<file path="src/rtl/rca_pkg.sv">
// Shared limits, segment-width derivation and the stage payload type for rca_pipe_adder.
package rca_pkg;

  localparam int RCA_MIN_WIDTH  = 2;
  localparam int RCA_MAX_WIDTH  = 64;
  localparam int RCA_MIN_STAGES = 1;

  // Fields are sized for the widest legal adder; narrower builds leave the upper bits at zero.
  typedef struct packed {
    logic                     valid;
    logic                     carry;
    logic [RCA_MAX_WIDTH-1:0] psum;
    logic [RCA_MAX_WIDTH-1:0] a_rem;
    logic [RCA_MAX_WIDTH-1:0] b_rem;
  } rca_stage_t;

  function automatic int rca_seg_width(input int width, input int stages);
    return (stages > 0) ? (width / stages) : width;
  endfunction

endpackage

</file>
<file path="src/rtl/rca_seg.sv">
// Purely combinational SEG-bit ripple-carry segment.
module rca_seg #(
  parameter int SEG = 4
) (
  input  logic [SEG-1:0] a_seg,
  input  logic [SEG-1:0] b_seg,
  input  logic           c_in,
  output logic [SEG-1:0] s_seg,
  output logic           c_out
);

  logic [SEG:0] chain_s;

  // Ripple the carry bit by bit through the segment
  always_comb begin
    chain_s    = '0;
    s_seg      = '0;
    chain_s[0] = c_in;
    for (int i = 0; i < SEG; i++) begin
      s_seg[i]       = a_seg[i] ^ b_seg[i] ^ chain_s[i];
      chain_s[i + 1] = (a_seg[i] & b_seg[i]) | (chain_s[i] & (a_seg[i] ^ b_seg[i]));
    end
    c_out = chain_s[SEG];
  end

endmodule

</file>
<file path="src/rtl/rca_pipe_adder.sv">
// Pipelined ripple-carry adder: STAGES segments of WIDTH/STAGES bits behind a valid/ready handshake.
// Optional feature: define RCA_PIPE_OVF_EN to add the two's-complement overflow output ovf.
module rca_pipe_adder
  import rca_pkg::*;
#(
  parameter int WIDTH  = 8,
  parameter int STAGES = 2
) (
  input  logic             clk,
  input  logic             rst,
  input  logic             in_valid,
  output logic             in_ready,
  input  logic [WIDTH-1:0] a,
  input  logic [WIDTH-1:0] b,
  input  logic             cin,
  output logic             out_valid,
  input  logic             out_ready,
  output logic [WIDTH:0]   sum
`ifdef RCA_PIPE_OVF_EN
  ,
  output logic             ovf
`endif
);

  localparam int SEG  = rca_seg_width(WIDTH, STAGES);
  localparam int LAST = STAGES - 1;

  if (WIDTH < RCA_MIN_WIDTH || WIDTH > RCA_MAX_WIDTH || STAGES < RCA_MIN_STAGES ||
      STAGES > WIDTH || (WIDTH % STAGES) != 0) begin : g_bad_params
    $error("rca_pipe_adder: illegal WIDTH=%0d STAGES=%0d", WIDTH, STAGES);
  end

  rca_stage_t     pipe_q     [STAGES];
  rca_stage_t     pipe_d     [STAGES];
  logic [SEG-1:0] seg_a_s    [STAGES];
  logic [SEG-1:0] seg_b_s    [STAGES];
  logic [SEG-1:0] seg_sum_s  [STAGES];
  logic           seg_cin_s  [STAGES];
  logic           seg_cout_s [STAGES];
  logic           advance_s;
  logic           unused_bits;

  for (genvar k = 0; k < STAGES; k++) begin : g_seg
    rca_seg #(.SEG(SEG)) u_seg (
      .a_seg (seg_a_s[k]),
      .b_seg (seg_b_s[k]),
      .c_in  (seg_cin_s[k]),
      .s_seg (seg_sum_s[k]),
      .c_out (seg_cout_s[k])
    );
  end

  // Handshake: the whole pipe moves unless a finished result is waiting on the consumer
  always_comb begin
    advance_s = !pipe_q[LAST].valid || out_ready;
    in_ready  = advance_s && !rst;
    out_valid = pipe_q[LAST].valid;
    sum       = {pipe_q[LAST].carry, pipe_q[LAST].psum[WIDTH-1:0]};
  end

  // Segment k adds its slice from the skewed operands and the carry left by stage k-1
  always_comb begin
    seg_a_s[0]   = a[SEG-1:0];
    seg_b_s[0]   = b[SEG-1:0];
    seg_cin_s[0] = cin;
    for (int k = 1; k < STAGES; k++) begin
      seg_a_s[k]   = pipe_q[k-1].a_rem[k*SEG +: SEG];
      seg_b_s[k]   = pipe_q[k-1].b_rem[k*SEG +: SEG];
      seg_cin_s[k] = pipe_q[k-1].carry;
    end
  end

  // Next payload per stage: consumed operand bits are zeroed, finished sum bits travel on
  always_comb begin
    pipe_d[0]                    = '0;
    pipe_d[0].valid              = in_valid;
    pipe_d[0].a_rem[WIDTH-1:0]   = a;
    pipe_d[0].b_rem[WIDTH-1:0]   = b;
    pipe_d[0].carry              = seg_cout_s[0];
    pipe_d[0].psum[SEG-1:0]      = seg_sum_s[0];
    pipe_d[0].a_rem[SEG-1:0]     = '0;
    pipe_d[0].b_rem[SEG-1:0]     = '0;
    for (int k = 1; k < STAGES; k++) begin
      pipe_d[k]                      = pipe_q[k-1];
      pipe_d[k].carry                = seg_cout_s[k];
      pipe_d[k].psum[k*SEG +: SEG]   = seg_sum_s[k];
      pipe_d[k].a_rem[k*SEG +: SEG]  = '0;
      pipe_d[k].b_rem[k*SEG +: SEG]  = '0;
    end
  end

  // Stage registers: cleared by reset, shifted together on advance, frozen otherwise
  always_ff @(posedge clk) begin
    if (rst) begin
      for (int k = 0; k < STAGES; k++) begin
        pipe_q[k] <= '0;
      end
    end else if (advance_s) begin
      for (int k = 0; k < STAGES; k++) begin
        pipe_q[k] <= pipe_d[k];
      end
    end
  end

`ifdef RCA_PIPE_OVF_EN
  logic ovf_d;
  logic ovf_q;

  // Sign bits reach the last stage through the operand skew path, so overflow lines up with sum
  always_comb begin
    ovf_d = (seg_a_s[LAST][SEG-1] == seg_b_s[LAST][SEG-1]) &&
            (seg_sum_s[LAST][SEG-1] != seg_a_s[LAST][SEG-1]);
  end

  // Overflow flag register, moves with the final stage
  always_ff @(posedge clk) begin
    if (rst) begin
      ovf_q <= 1'b0;
    end else if (advance_s) begin
      ovf_q <= ovf_d;
    end
  end

  assign ovf = ovf_q;
`endif

  // Payload bits above WIDTH and already-consumed skew bits are intentionally never read
  always_comb begin
    unused_bits = 1'b0;
    for (int k = 0; k < STAGES; k++) begin
      unused_bits = unused_bits ^ (^pipe_q[k]);
    end
  end

endmodule

</file>
<file path="config.mk">
export PLATFORM = asap7
export DESIGN_NAME = rca_pipe_adder
export DESIGN_NICKNAME = d
export VERILOG_FILES = /design/src/rtl/rca_pkg.sv /design/src/rtl/rca_seg.sv /design/src/rtl/rca_pipe_adder.sv
export SDC_FILE = /design/constraint.sdc
export NUM_CORES = 1
export LEC_CHECK = 0
export ABC_AREA = 1
export CAP_MARGIN = 10
export CORE_ASPECT_RATIO = 0.7
export CORE_MARGIN = 1
export CORE_UTILIZATION = 62
export CORNER = WC
export CTS_CLUSTER_SIZE = 40
export DETAILED_ROUTE_END_ITERATION = 10
export DONT_BUFFER_PORTS = 1
export PLACE_DENSITY = 0.84
export SYNTH_ARGS = -nofsm -noshare
export SYNTH_HDL_FRONTEND = slang
export SYNTH_HIERARCHICAL = 1
export SYNTH_MINIMUM_KEEP_SIZE = 0
export SYNTH_SLANG_ARGS = --single-unit
export TNS_END_PERCENT = 5
</file>
<file path="constraint.sdc">
# times in ps, capacitances in fF
create_clock -name clk -period 635 [get_ports clk]
set_clock_uncertainty 20 [all_clocks]
set_input_delay 127 -clock clk [delete_from_list [all_inputs] [get_ports clk]]
set_output_delay 127 -clock clk [all_outputs]
set_load 5 [all_outputs]
</file>
==> impl.org, run 1 <==
** Setup path
- STA classifies the critical path startpoint as a register.
- Data on the critical path arrives at its endpoint at 548 ps.
- Worst-path cell with the longest stage delay :: FAx1_ASAP7_75t_R
- Critical Path End Type :: register
- Worst Reg2Reg Path Length in Cells :: 11
- In this run the critical register-to-register path is launched from pipe_q[0][4].
- The worst register-to-register path ends at pipe_q[0][329].
- Walking the worst path, the cells encountered are INVx1 > FAx1 > INVx3 > FAx1 > INVx3 > FAx1 > INVx3 > FAx1 > INVx3 > NAND2x1 > NAND2x1.
- On the worst path, the slowest cell contributes a delay of 90 ps.
- Launch point of the critical path :: pipe_q[0][4]
- R2r setup slk :: 130 ps
- Of all nets on the critical path, the largest fanout is 2.
- The setup path with the least slack is of type reg2reg.
- For the worst setup path, the data required time is 678 ps.

** Power
- Static Leak :: 0.1812 uW
- Peak ir drop on the vdd network :: 0.0008550 V
- For this design the ratio of total power to cell area is 3667 mW/mm2.

** Detailed routing
- After detailed routing, the average wire length per cell comes to 1.411 um.
- Using the TritonRoute via totals, the vias-per-cell ratio works out to 5.659.
- Vias post-DR :: 1047
- The detailed router put a total of 97 um of wire on M2.
- The routed design uses 35 um of M4 wire.
- Wires add up to 261 um.
- M3 WL post-DR :: 113 um
- In the routed design, unresolved DRC markers number 0.
- First-pass DRT Iterations :: 3
- In this run the remaining antenna-violating nets after routing total 0.
- The detailed router finished its first iteration with 10 violations.
- Highest metal used :: M5

** Synthesis
- The cell count after synthesis came out at 161.
- Net count after synthesis :: 190
- Share of Yosys cell area claimed by the top area cell type :: 34.48%
- Counting flops and latches in the post-synthesis netlist gives 24.
- For this run, asynchronously set or reset flops after synthesis account for 0%.
- Biggest area consumer among synthesized cells :: DFFHQNx1_ASAP7_75t_R
- In the post-synthesis netlist, the cell with the most instances is NAND2x1_ASAP7_75t_R.
- Netlist cell types :: 12
- Total standard cell area after synthesis :: 20.30 um2
- Commonest cells in the netlist :: NAND2x1_ASAP7_75t_R, DFFHQNx1_ASAP7_75t_R, INVx1_ASAP7_75t_R
- Summing the areas of all compound-gate instances in the mapped netlist gives 1.078% of the synthesized area.
- The Yosys step of the flow raised 34 warnings.
- Average instance area after synthesis :: 0.1261 um2
- Largest family of logic cells by synthesized area :: simple AND/OR/NAND/NOR gates
- Summing the areas of all fa, ha and maj instances in the mapped netlist gives 8.046% of the synthesized area.
- Top area cells in the synthesized netlist :: DFFHQNx1_ASAP7_75t_R, NAND2x1_ASAP7_75t_R, NAND3x1_ASAP7_75t_R, FAx1_ASAP7_75t_R, INVx3_ASAP7_75t_R
- Xor/xnor share of the synthesized area :: 0%
- Of the total synthesized cell area, the portion taken by AND, OR, NAND and NOR gates is 38.72%.
- Sequential elements use 34.48% of the synthesized area.
- In the synthesized netlist the dominant register cell turns out to be DFFHQNx1_ASAP7_75t_R.

** Final layout
- Largest registers :: pipe_q: 24 flops
- Max reg flops :: 24
- More flip-flops sit in one register than any other, and that register is pipe_q.
- The finished layout holds 185 standard cells, fillers aside.
- The number of antenna diodes in the final layout is 0.
- Final net count :: 181
- Ratio of cells with drive above 1 in the final layout :: 16.56%
- Cell area after layout :: 20.48 um2
- Synthesis-to-finish area growth :: 0.9357%

** GRT
- The via count of the first global-routing pass was 1062.
- Grt total ovfl :: 0
- Global routing consumed, over all layers together, 6.058% of the routing resources.
- Maximum number of pins on one net before global-route repair :: 25
- The first global-routing pass estimated 448 um of wire.

** Floorplanning
- Once the floorplan was initialized, standard cells occupied 64.99% of the core.
- Total core area :: 31.23 um2
- Cell row count :: 17
- From left edge to right edge, the die measures 8.838 um.
- Total Die Area :: 59.98 um2
- Die Y :: 6.787 um
- Number of placed I/O pins :: 32

** STA
- Setup violations remaining at the end of the flow were counted as 0.
- Number of pins with negative max-slew slack in the final report :: 0
- Static timing analysis puts the maximum clock frequency at 1979 MHz.
- The final count of hold timing violations came to 0.
- Measured against its own limit, the worst slew margin works out to 24.79%.
- Setup repair after global routing left no endpoint under its margin.
- For the pin with the worst max-slew slack, the measured transition is 240.7 ps.
- Post-route clock period utilization :: 79.57%
- Clock period minus worst slack :: 505.2 ps
- After routing, the total negative slack on setup checks comes to 0 ps.

** Place
- Cell count after placement :: 181
- Final weighted congestion of routability-driven global placement :: 0.5668
- Cell area reported after detailed placement :: 20.19 um2
- Input and output buffers added on the ports amount to 0.
- DPL Wire Length :: 193.5 um

** Min path
- Worst min-delay path category :: in2reg
- Min-Delay Startpoint :: b[7]
- Along the worst hold path, the cell count comes to 2.
- Worst Hold End :: pipe_q[0][7]

** Clock network
- After clock tree synthesis, the repair step resized 0 gates.
- Clock slew seen by the registers of the worst setup and hold paths :: 69 ps
- Number of hold-repair buffers added at the cts stage :: 0
- H-tree levels :: 1
- The cell sitting at the root of the clock tree is a BUFx2_ASAP7_75t_R.
- Clock buffers created by TritonCTS :: 3
- TritonCTS built the clock tree.
- Clock Sink Count :: 24
- Buffers added to address setup during post-CTS repair amount to 0.
- Clock latency reported for the late side of the worst-skew pair :: 77 ps
- Maximum root-to-sink buffer count :: 2

** Flow run
- The tool flagged a number of max-cap violations equal to 0.

** Outcome
- The run finished with clean final reports.
[through the flow]
step / setup slack (ps) / util (%) / hold WS (ps) / power (uW)
after floorplan: 129.4 / - / 78.99 / 61.52
after global placement: 122.4 / 64.66 / 81.28 / 60.83
after detailed placement: 113.8 / 64.66 / 82.97 / 61.14
after CTS: 124.0 / 65.59 / 20.99 / 75.43
after global routing: 95.64 / 65.59 / 16.21 / 77.44
final: 129.8 / 65.59 / 21.21 / 75.12
[routing by layer]
metal	GRT usage [%]	vias up
M7	0	-
M6	0	0
M5	2.570	0
M4	3.953	20
M3	11.17	60
M2	12.17	552
M1	-	415
[critical path, delay by kind of cell (launching register included)]
family                     cells  cell delay, ps
adders and majority gates      4             237
buffers and inverters          5             109
DFF                            1              88
and+or+nand+nor                2              36
[where the power goes]
group	switching (uW)	internal, uW	total [uW]
Combinational	13.8	5.68	19.6
Clock	11.2	4.41	15.6
Sequential	0.875	39.0	40.0
[logic make-up (layout without fill, tap and decap cells)]
group           count (synthesis)  in the layout
flops                          24             24
buf+inv                        57             47
compound gates                  2              2
fa+ha+maj                       8              8
simple gates                   70             70
[worst max path at each step]
| stage | cells past startpoint | endpoint |
|---|---|---|
| after CTS | 11 | pipe_q[0][329] |
| after floorplan | 10 | pipe_q[0][131] |
| after detailed placement | 10 | pipe_q[0][131] |
| final | 11 | pipe_q[0][329] |
| after global routing | 11 | pipe_q[0][329] |
| after global placement | 10 | pipe_q[0][131] |
[cell usage in the layout, fill, tap and decap left out]
cell                  instances
OA21x2_ASAP7_75t_R            1
DFFHQNx1_ASAP7_75t_R         24
AOI21x1_ASAP7_75t_R           1
FAx1_ASAP7_75t_R              8
INVx3_ASAP7_75t_R            18
INVx2_ASAP7_75t_R             1
BUFx6f_ASAP7_75t_R            1
BUFx2_ASAP7_75t_R             3
INVx1_ASAP7_75t_R            24
NAND3x1_ASAP7_75t_R          23
NAND2x1_ASAP7_75t_R          46
NOR2x2_ASAP7_75t_R            1
[area by class of cell]
cell class,count,area [um2]
repair buffers,1,0.1458
clock inverters,1,0.07290
well taps,34,0.9914
multi-input cells,80,9.710
inverters,42,2.347
fillers,155,10.75
flip-flops and latches,24,6.998
clock buffers,3,0.2187
(Power assumes the default switching activity.)
==> run 2: changes to the inputs <==
--- a/config.mk
+++ b/config.mk
@@ -9,12 +9,12 @@
 export CAP_MARGIN = 10
 export CORE_ASPECT_RATIO = 0.7
 export CORE_MARGIN = 1
-export CORE_UTILIZATION = 62
+export CORE_UTILIZATION = 56
 export CORNER = WC
 export CTS_CLUSTER_SIZE = 40
 export DETAILED_ROUTE_END_ITERATION = 10
 export DONT_BUFFER_PORTS = 1
-export PLACE_DENSITY = 0.84
+export PLACE_DENSITY = 0.81
 export SYNTH_ARGS = -nofsm -noshare
 export SYNTH_HDL_FRONTEND = slang
 export SYNTH_HIERARCHICAL = 1
==> constraint.sdc (replaced) <==
# times in ps, capacitances in fF
create_clock -name clk -period 420 [get_ports clk]
set_clock_uncertainty 20 [all_clocks]
set_input_delay 84 -clock clk [delete_from_list [all_inputs] [get_ports clk]]
set_output_delay 84 -clock clk [all_outputs]
set_load 5 [all_outputs]
==> impl.org, run 2 (same netlist as run 1, synthesis figures left out) <==
** Floorplanning
- Horizontal die dimension :: 9.195 um
- Starting Density :: 58.58%
- Number of placed I/O pins :: 32
- The floorplan has 18 rows.
- Measured along the y axis, the die boundary spans 7.037 um.
- Total core area :: 34.64 um2
- Total Die Area :: 64.71 um2

** STA
- Unrepaired setup endpoints after global routing :: true
- Worst-Margin Slew :: 120.5 ps
- Setup violations remaining at the end of the flow were counted as 3.
- Total negative slack for setup checks :: -104.3 ps
- After layout, the minimum clock period comes to 495.8 ps.
- The final count of pins violating max slew came to 0.
- Worst rel slew slack :: 62.33%
- Count of endpoints failing hold in the final timing report :: 0
- Across all setup checks in the final design, the least slack found is -75.80 ps.
- For this run, the top clock speed supported by timing is 2017 MHz.
- Post-route clock period utilization :: 118.0%

** Final layout
- 0 antenna diodes ended up in the layout.
- Largest registers :: pipe_q: 24 flops
- With fillers left out, the area of the finished cells amounts to 21.93 um2.
- Synthesis-to-finish area growth :: 8.048%
- Fill cell count :: 174
- Final net count :: 197
- Largest Register :: pipe_q
- Count of placed standard cells in the final layout, fillers left out :: 203
- Most frequent cells in the layout :: NAND2x1_ASAP7_75t_R, DFFHQNx1_ASAP7_75t_R, NAND3x1_ASAP7_75t_R
- In the final layout, the share of cells above drive strength 1 is 25.75%.
- The library cell used most frequently in the layout, excluding fill and tap cells, is NAND2x1_ASAP7_75t_R.
- Max reg flops :: 24

** Power
- Peak ir drop on the vdd network :: 0.001773 V
- For this design the ratio of total power to cell area is 5344 mW/mm2.
- Static Leak :: 0.2072 uW

** Detailed routing
- The first detailed-routing pass took 4 iterations.
- Routed WL :: 261 um
- In the routed layout, each cell is associated on average with a via count of 5.251.
- WL per Instance :: 1.286 um
- The routed layout has 1066 vias.
- Number of nets with antenna violations after routing :: 0
- The first routing iteration left 48 violations.
- Number of design rule violations left after detail routing :: 0

** GRT
- GR Util M2 :: 12.05%
- Grt total ovfl :: 0
- Global routing consumed, over all layers together, 5.497% of the routing resources.
- The via count of the first global-routing pass was 1061.
- M4 track demand over resource in global routing :: 3.519%
- Global-route wire length before repair :: 457 um
- Maximum number of pins on one net before global-route repair :: 25
- The global routing stage identified its most utilized layer as M2.
- Global-route M3 utilization :: 9.359%

** Setup path
- Critical Path End Type :: register
- Worst endpoint data arrival time :: 534 ps
- Critical Path Start Type :: register
- STA puts the critical path data required time at 458 ps.
- Maximum fanout along the worst path :: 2
- The critical path is of the reg2reg type.

** Clock network
- Buffer cell driving the clock tree root :: BUFx2_ASAP7_75t_R
- Maximum root-to-sink buffer count :: 2
- Post-CTS timing repair inserted 0 buffers for setup.
- After clock tree synthesis, the clock-pin slew on the worst setup and hold paths is 60 ps.
- Clock latency reported for the late side of the worst-skew pair :: 72 ps
- CTS tree :: built
- CTS built an H-tree with a depth of 1.
- Clock tree synthesis found a total of 24 sinks.
- Clock buffers created by TritonCTS :: 3

** Min path
- Worst min-delay path category :: in2reg

** Flow run
- Across the run, the number of max-cap violations was 0.

** Place
- The number of placed instances, taps included, is 190.
- Detailed placement finished with a half-perimeter wire length of 205.9 um.
- Timing analysis after detailed placement gives a worst setup slack of -78.20 ps.
- In this run the tool buffered the top-level ports with 0 buffer cells.
- The placed instances occupy a cell area of 20.88 um2.
- At the end of routability-driven placement, the weighted congestion stood at 0.5261.

** Outcome
- Outcome :: complete, but fails checks
- Violated checks :: negative setup slack
run 2: critical path: stages (launching register included):
cell                  delay, ps
DFFHQNx1_ASAP7_75t_R         91
INVx2_ASAP7_75t_R            20
FAx1_ASAP7_75t_R             51
INVx3_ASAP7_75t_R            21
FAx1_ASAP7_75t_R             46
INVx3_ASAP7_75t_R            20
FAx1_ASAP7_75t_R             46
INVx3_ASAP7_75t_R            20
FAx1_ASAP7_75t_R             91
INVx3_ASAP7_75t_R            20
NAND2x1_ASAP7_75t_R          17
NAND2x1_ASAP7_75t_R          19
run 2: layer usage:
| layer | wire (um) | vias up |
|---|---|---|
| M4 | 33 | 17 |
| M5 | 13 | 0 |
| M7 | 0 | - |
| M6 | 0 | 0 |
| M2 | 105 | 551 |
| M1 | - | 447 |
| M3 | 108 | 51 |
run 2: repair_timing:
item,4_1_cts,5_1_grt
gates resized for setup,3,0
hold buffers,9,0
endpoints found under the hold margin,9,0
endpoints found under the setup margin,4,4
run 2: final cells by class:
cell class	count	area (um2)	share of cell area, %
inverter	42	2.377	10.84
sequential	24	6.998	31.91
multi-input combinational	80	9.710	44.28
tap	36	1.050	4.787
clock buffer	4	0.3353	1.529
timing repair buffer	17	1.458	6.649
run 2: final timing paths:
| kind | startpoint | endpoint | slack (ps) | depth (start not counted) |
|---|---|---|---|---|
| max reg2reg | pipe_q[0][4] | pipe_q[0][329] | -76 | 11 |
| min | a[7] | pipe_q[0][71] | 13 | 3 |
| min reg2reg | pipe_q[0][131] | pipe_q[0][325] | 75 | 3 |
| max | pipe_q[0][4] | pipe_q[0][329] | -76 | 11 |
run 2: power breakdown:
| part | switching [uW] | internal, uW |
|---|---|---|
| clock network | 15.5 | 9.14 |
| registers | 1.42 | 58.9 |
| logic | 21.6 | 10.4 |
| total | 38.5 | 78.5 |
run 2: metrics by stage:
| stage | util [%] | power (uW) | hold slack (ps) |
|---|---|---|---|
| 3_3_place_gp | 60.27 | 93.16 | 74.07 |
| 5_1_grt | 63.30 | 121.1 | 5.671 |
| 6_report | 63.30 | 117.2 | 12.55 |
| 2_1_floorplan | - | 92.92 | 72.98 |
| 4_1_cts | 63.30 | 117.9 | 11.15 |
| 3_5_place_dp | 60.27 | 93.58 | 74.66 |
==> run 3: changes to the inputs <==
--- a/config.mk
+++ b/config.mk
@@ -5,7 +5,6 @@
 export SDC_FILE = /design/constraint.sdc
 export NUM_CORES = 1
 export LEC_CHECK = 0
-export ABC_AREA = 1
 export CAP_MARGIN = 10
 export CORE_ASPECT_RATIO = 0.7
 export CORE_MARGIN = 1
==> impl.org, run 3 <==
** Power
- Combinational cells account for 28.9% of the total power.
- Power Internal :: 84.18 uW
- Registers are responsible for 50.5% of the overall power.
- Peak ir drop on the vdd network :: 0.001774 V
- Static Leak :: 0.2503 uW
- Summed over all nets, the switching power comes to 37.96 uW.
- The clock network burns 20.6% of the power.
- Fraction of power spent switching nets :: 31.02%
- For this design the ratio of total power to cell area is 5412 mW/mm2.

** Detailed routing
- Wires add up to 311 um.
- The first detailed-routing pass took 2 iterations.
- Detailed routing placed a total of 153 um of wire on M3.
- The final route contains 1307 vias.
- Number of nets with antenna violations after routing :: 0
- After detailed routing, the M4 layer carries 24 um of wire.
- Vias per inst :: 6.023
- After detailed routing, the average wire length per cell comes to 1.433 um.
- After detailed routing, the number of remaining DRC violations is 0.
- For this block, the initial DRC count from the detailed router was 43.
- The detailed router put a total of 114 um of wire on M2.

** Setup path
- Critical Path Start Type :: register
- The startpoint identified for the worst register-to-register timing path is pipe_q[0][4].
- Required time worst endpoint :: 453 ps
- Walking the worst path, the cells encountered are INVx1 > FAx1 > INVx3 > FAx1 > INVx3 > FAx1 > INVx3 > FAx1 > INVx3 > OAI21x1 > AOI21x1.
- Worst-path cell with the longest stage delay :: DFFHQNx1_ASAP7_75t_R
- The setup path with the least slack is of type reg2reg.
- Worst Reg2Reg Path Length in Cells :: 11
- Worst endpoint data arrival time :: 543 ps
- Maximum fanout along the worst path :: 2
- Critical register-to-register path endpoint :: pipe_q[0][329]
- Critical Path End Type :: register
- The largest single stage delay on the critical path is 93 ps.
- R2r setup slk :: -90 ps

** Synthesis
- Most repeated cell in the gate-level netlist after synthesis :: DFFHQNx1_ASAP7_75t_R
- The most used flip-flop cell after synthesis is DFFHQNx1_ASAP7_75t_R.
- Average instance area after synthesis :: 0.1303 um2
- Biggest area consumer among synthesized cells :: DFFHQNx1_ASAP7_75t_R
- Portion of the post-synthesis area used by sequential elements :: 33.78%
- After technology mapping, the gate count stands at 159.
- The synthesized netlist occupies a cell area of 20.72 um2.
- Counting distinct cell types in the post-synthesis netlist gives 15.
- For this run, the number of Yosys warnings is 34.
- Ranked by instance count, the synthesized netlist is headed by DFFHQNx1_ASAP7_75t_R, INVx1_ASAP7_75t_R, AOI21x1_ASAP7_75t_R, OAI21x1_ASAP7_75t_R, OR3x1_ASAP7_75t_R.
- Share of Yosys cell area claimed by the top area cell type :: 33.78%
- Flip-flop and latch count after synthesis :: 24
- Counting flops with an async set or reset pin after synthesis yields a share of 0%.
- When the netlist entered floorplanning its net count stood at 188.
- Yosys attributes the largest share of cell area to DFFHQNx1_ASAP7_75t_R, AOI21x1_ASAP7_75t_R, OAI21x1_ASAP7_75t_R, OR3x1_ASAP7_75t_R, FAx1_ASAP7_75t_R.

** STA
- Clock period minus worst slack :: 509.9 ps
- Setup repair after global routing could not meet its margin everywhere.
- Derived from the worst setup path, the maximum achievable clock frequency is 1961 MHz.
- The final count of hold timing violations was 5.
- Worst-Margin Slew :: 114.0 ps
- Post-layout worst setup margin :: -89.89 ps
- Final number of setup-violating endpoints :: 4
- Worst hold slack after final layout :: -32.07 ps
- Number of pins with negative max-slew slack in the final report :: 0
- Post-route clock period utilization :: 121.4%
- In the final timing run, aggregate negative setup slack is -151.0 ps.
- Worst rel slew slack :: 64.37%

** Floorplanning
- Cell row count :: 18
- From bottom edge to top edge, the die measures 7.088 um.
- During I/O placement, the number of pins put on the boundary was 32.
- Measured along the x axis, the die boundary spans 9.269 um.
- Total core area :: 35.17 um2
- The die covers 65.70 um2.
- Starting Density :: 58.91%

** Final layout
- Largest Register :: pipe_q
- Count of placed standard cells in the final layout, fillers left out :: 217
- Fill cell count :: 200
- Ratio of cells with drive above 1 in the final layout :: 37.57%
- Leaving out fill and tap cells, the most frequent cells in the layout are BUFx2_ASAP7_75t_R, DFFHQNx1_ASAP7_75t_R, INVx1_ASAP7_75t_R.
- Largest registers :: pipe_q: 24 flops
- Synthesis-to-finish area growth :: 9.150%
- Measured on the finished design, the core utilization comes to 64.30%.
- Summing all non-filler instances in the final layout gives an area of 22.61 um2.
- Most common cell after layout, fill and taps aside :: BUFx2_ASAP7_75t_R
- After the last flow step, the layout net total stands at 211.
- 0 antenna diodes ended up in the layout.
- The register with the most flip-flops in the layout has 24 of them.

** Place
- The placed instances occupy a cell area of 19.51 um2.
- Port buffering added 0 buffers.
- After detailed placement, the design holds a cell count of 176.
- DPL Wire Length :: 208.1 um
- Final weighted congestion of routability-driven global placement :: 0.4705

** Clock network
- TritonCTS built the clock tree.
- Counting every sink on the clock net gives 24.
- Clock slew seen by the registers of the worst setup and hold paths :: 63 ps
- The root buffer cell chosen for the clock tree is BUFx2_ASAP7_75t_R.
- Clock buffers created by TritonCTS :: 3
- Number of hold-repair buffers added at the cts stage :: 37
- Clock latency reported for the late side of the worst-skew pair :: 74 ps
- CTS built an H-tree with a depth of 1.
- Maximum root-to-sink buffer count :: 2

** GRT
- Global routing usage summed across all routing layers :: 6.487%
- For this run the aggregate overflow at the end of global routing stands at 0.
- Entering global routing, the biggest net connects 44 pins.
- Global-route wire length before repair :: 557 um
- The via count of the first global-routing pass came to 1360.

** Min path
- Worst hold path depth :: 1
- Min-Delay Startpoint :: rst
- The path with the worst hold slack has its endpoint at pipe_q[0][327].
- Worst min-delay path category :: in2reg

** Flow run
- Max-cap check violation count :: 0

** Outcome
- The flow ran to the end, but the final reports show violations.
- Violated checks :: negative hold slack, negative setup slack
[run 3: cell types whose count changed after synthesis, sizes merged, moves of 5 or more]
cell / delta
AOI21: +18
OR3: +19
INV: -5
OAI21: +19
NAND3: -23
NAND2: -46
BUF: +7
[run 3: worst max-delay path: cells and delay by family (launching register included)]
kind                     cells  cell delay, ps
AO/OA/AOI/OAI                2              38
flip-flops                   1              93
adder cells (fa/ha/maj)      4             231
buffers and inverters        5             106
[run 3: cell type report]
type,count,area [um2],share of cell area (%)
clock buffer,4,0.3353,1.483
inverter,37,2.100,9.284
multi-input combinational,76,9.171,40.55
sequential,24,7.013,31.01
tap,36,1.050,4.642
timing repair buffer,40,2.945,13.02
[run 3: cell families after synthesis]
kind of cell               share of synthesized area, %
buffers and inverters                             22.24
AOI/OAI and AO/OA                                 27.23
DFF                                               33.78
and+or+nand+nor                                   8.867
adders and majority gates                         7.882
[run 3: worst max path at each step]
stage	endpoint	startpoint	slack, ps	depth (start not counted)
6_report	pipe_q[0][329]	pipe_q[0][4]	-90	11
3_3_place_gp	pipe_q[0][329]	pipe_q[0][4]	-74	11
3_5_place_dp	pipe_q[0][329]	pipe_q[0][4]	-85	11
4_1_cts	pipe_q[0][329]	pipe_q[0][4]	-97	11
2_1_floorplan	pipe_q[0][329]	pipe_q[0][4]	-65	11
5_1_grt	pipe_q[0][329]	pipe_q[0][4]	-113	11
[run 3: layer usage]
layer / vias up / GRT usage, % / share of wire [%]
M7: - / 0 / 0
M6: 0 / 0 / 0
M5: 0 / 2.681 / 5.5
M4: 20 / 2.716 / 7.7
M3: 70 / 13.47 / 49
M2: 702 / 12.89 / 37
M1: 515 / - / -
[run 3: timing repair]
item	4_1_cts	5_1_grt
setup endpoints to repair	4	4
gates cloned	0	0
resized for setup	1	1
pin swaps	3	2
hold endpoints to repair	24	5
setup buffers	0	0
[run 3: power groups by stage]
stage               clock network [uW]  registers, uW  logic (uW)
detailed placement                   0           64.0        28.5
floorplan                            0           63.2        35.0
global placement                     0           63.9        28.2
finish                            25.2           61.8        35.4
global route                      26.9           62.3        37.3
CTS                               25.2           61.8        35.4
[run 3: per-stage QoR]
stage / power (uW) / setup slack, ps
2_1_floorplan: 98.20 / -64.85
3_3_place_gp: 92.07 / -74.05
3_5_place_dp: 92.49 / -84.93
4_1_cts: 122.4 / -97.02
5_1_grt: 126.5 / -113.0
6_report: 122.4 / -89.89
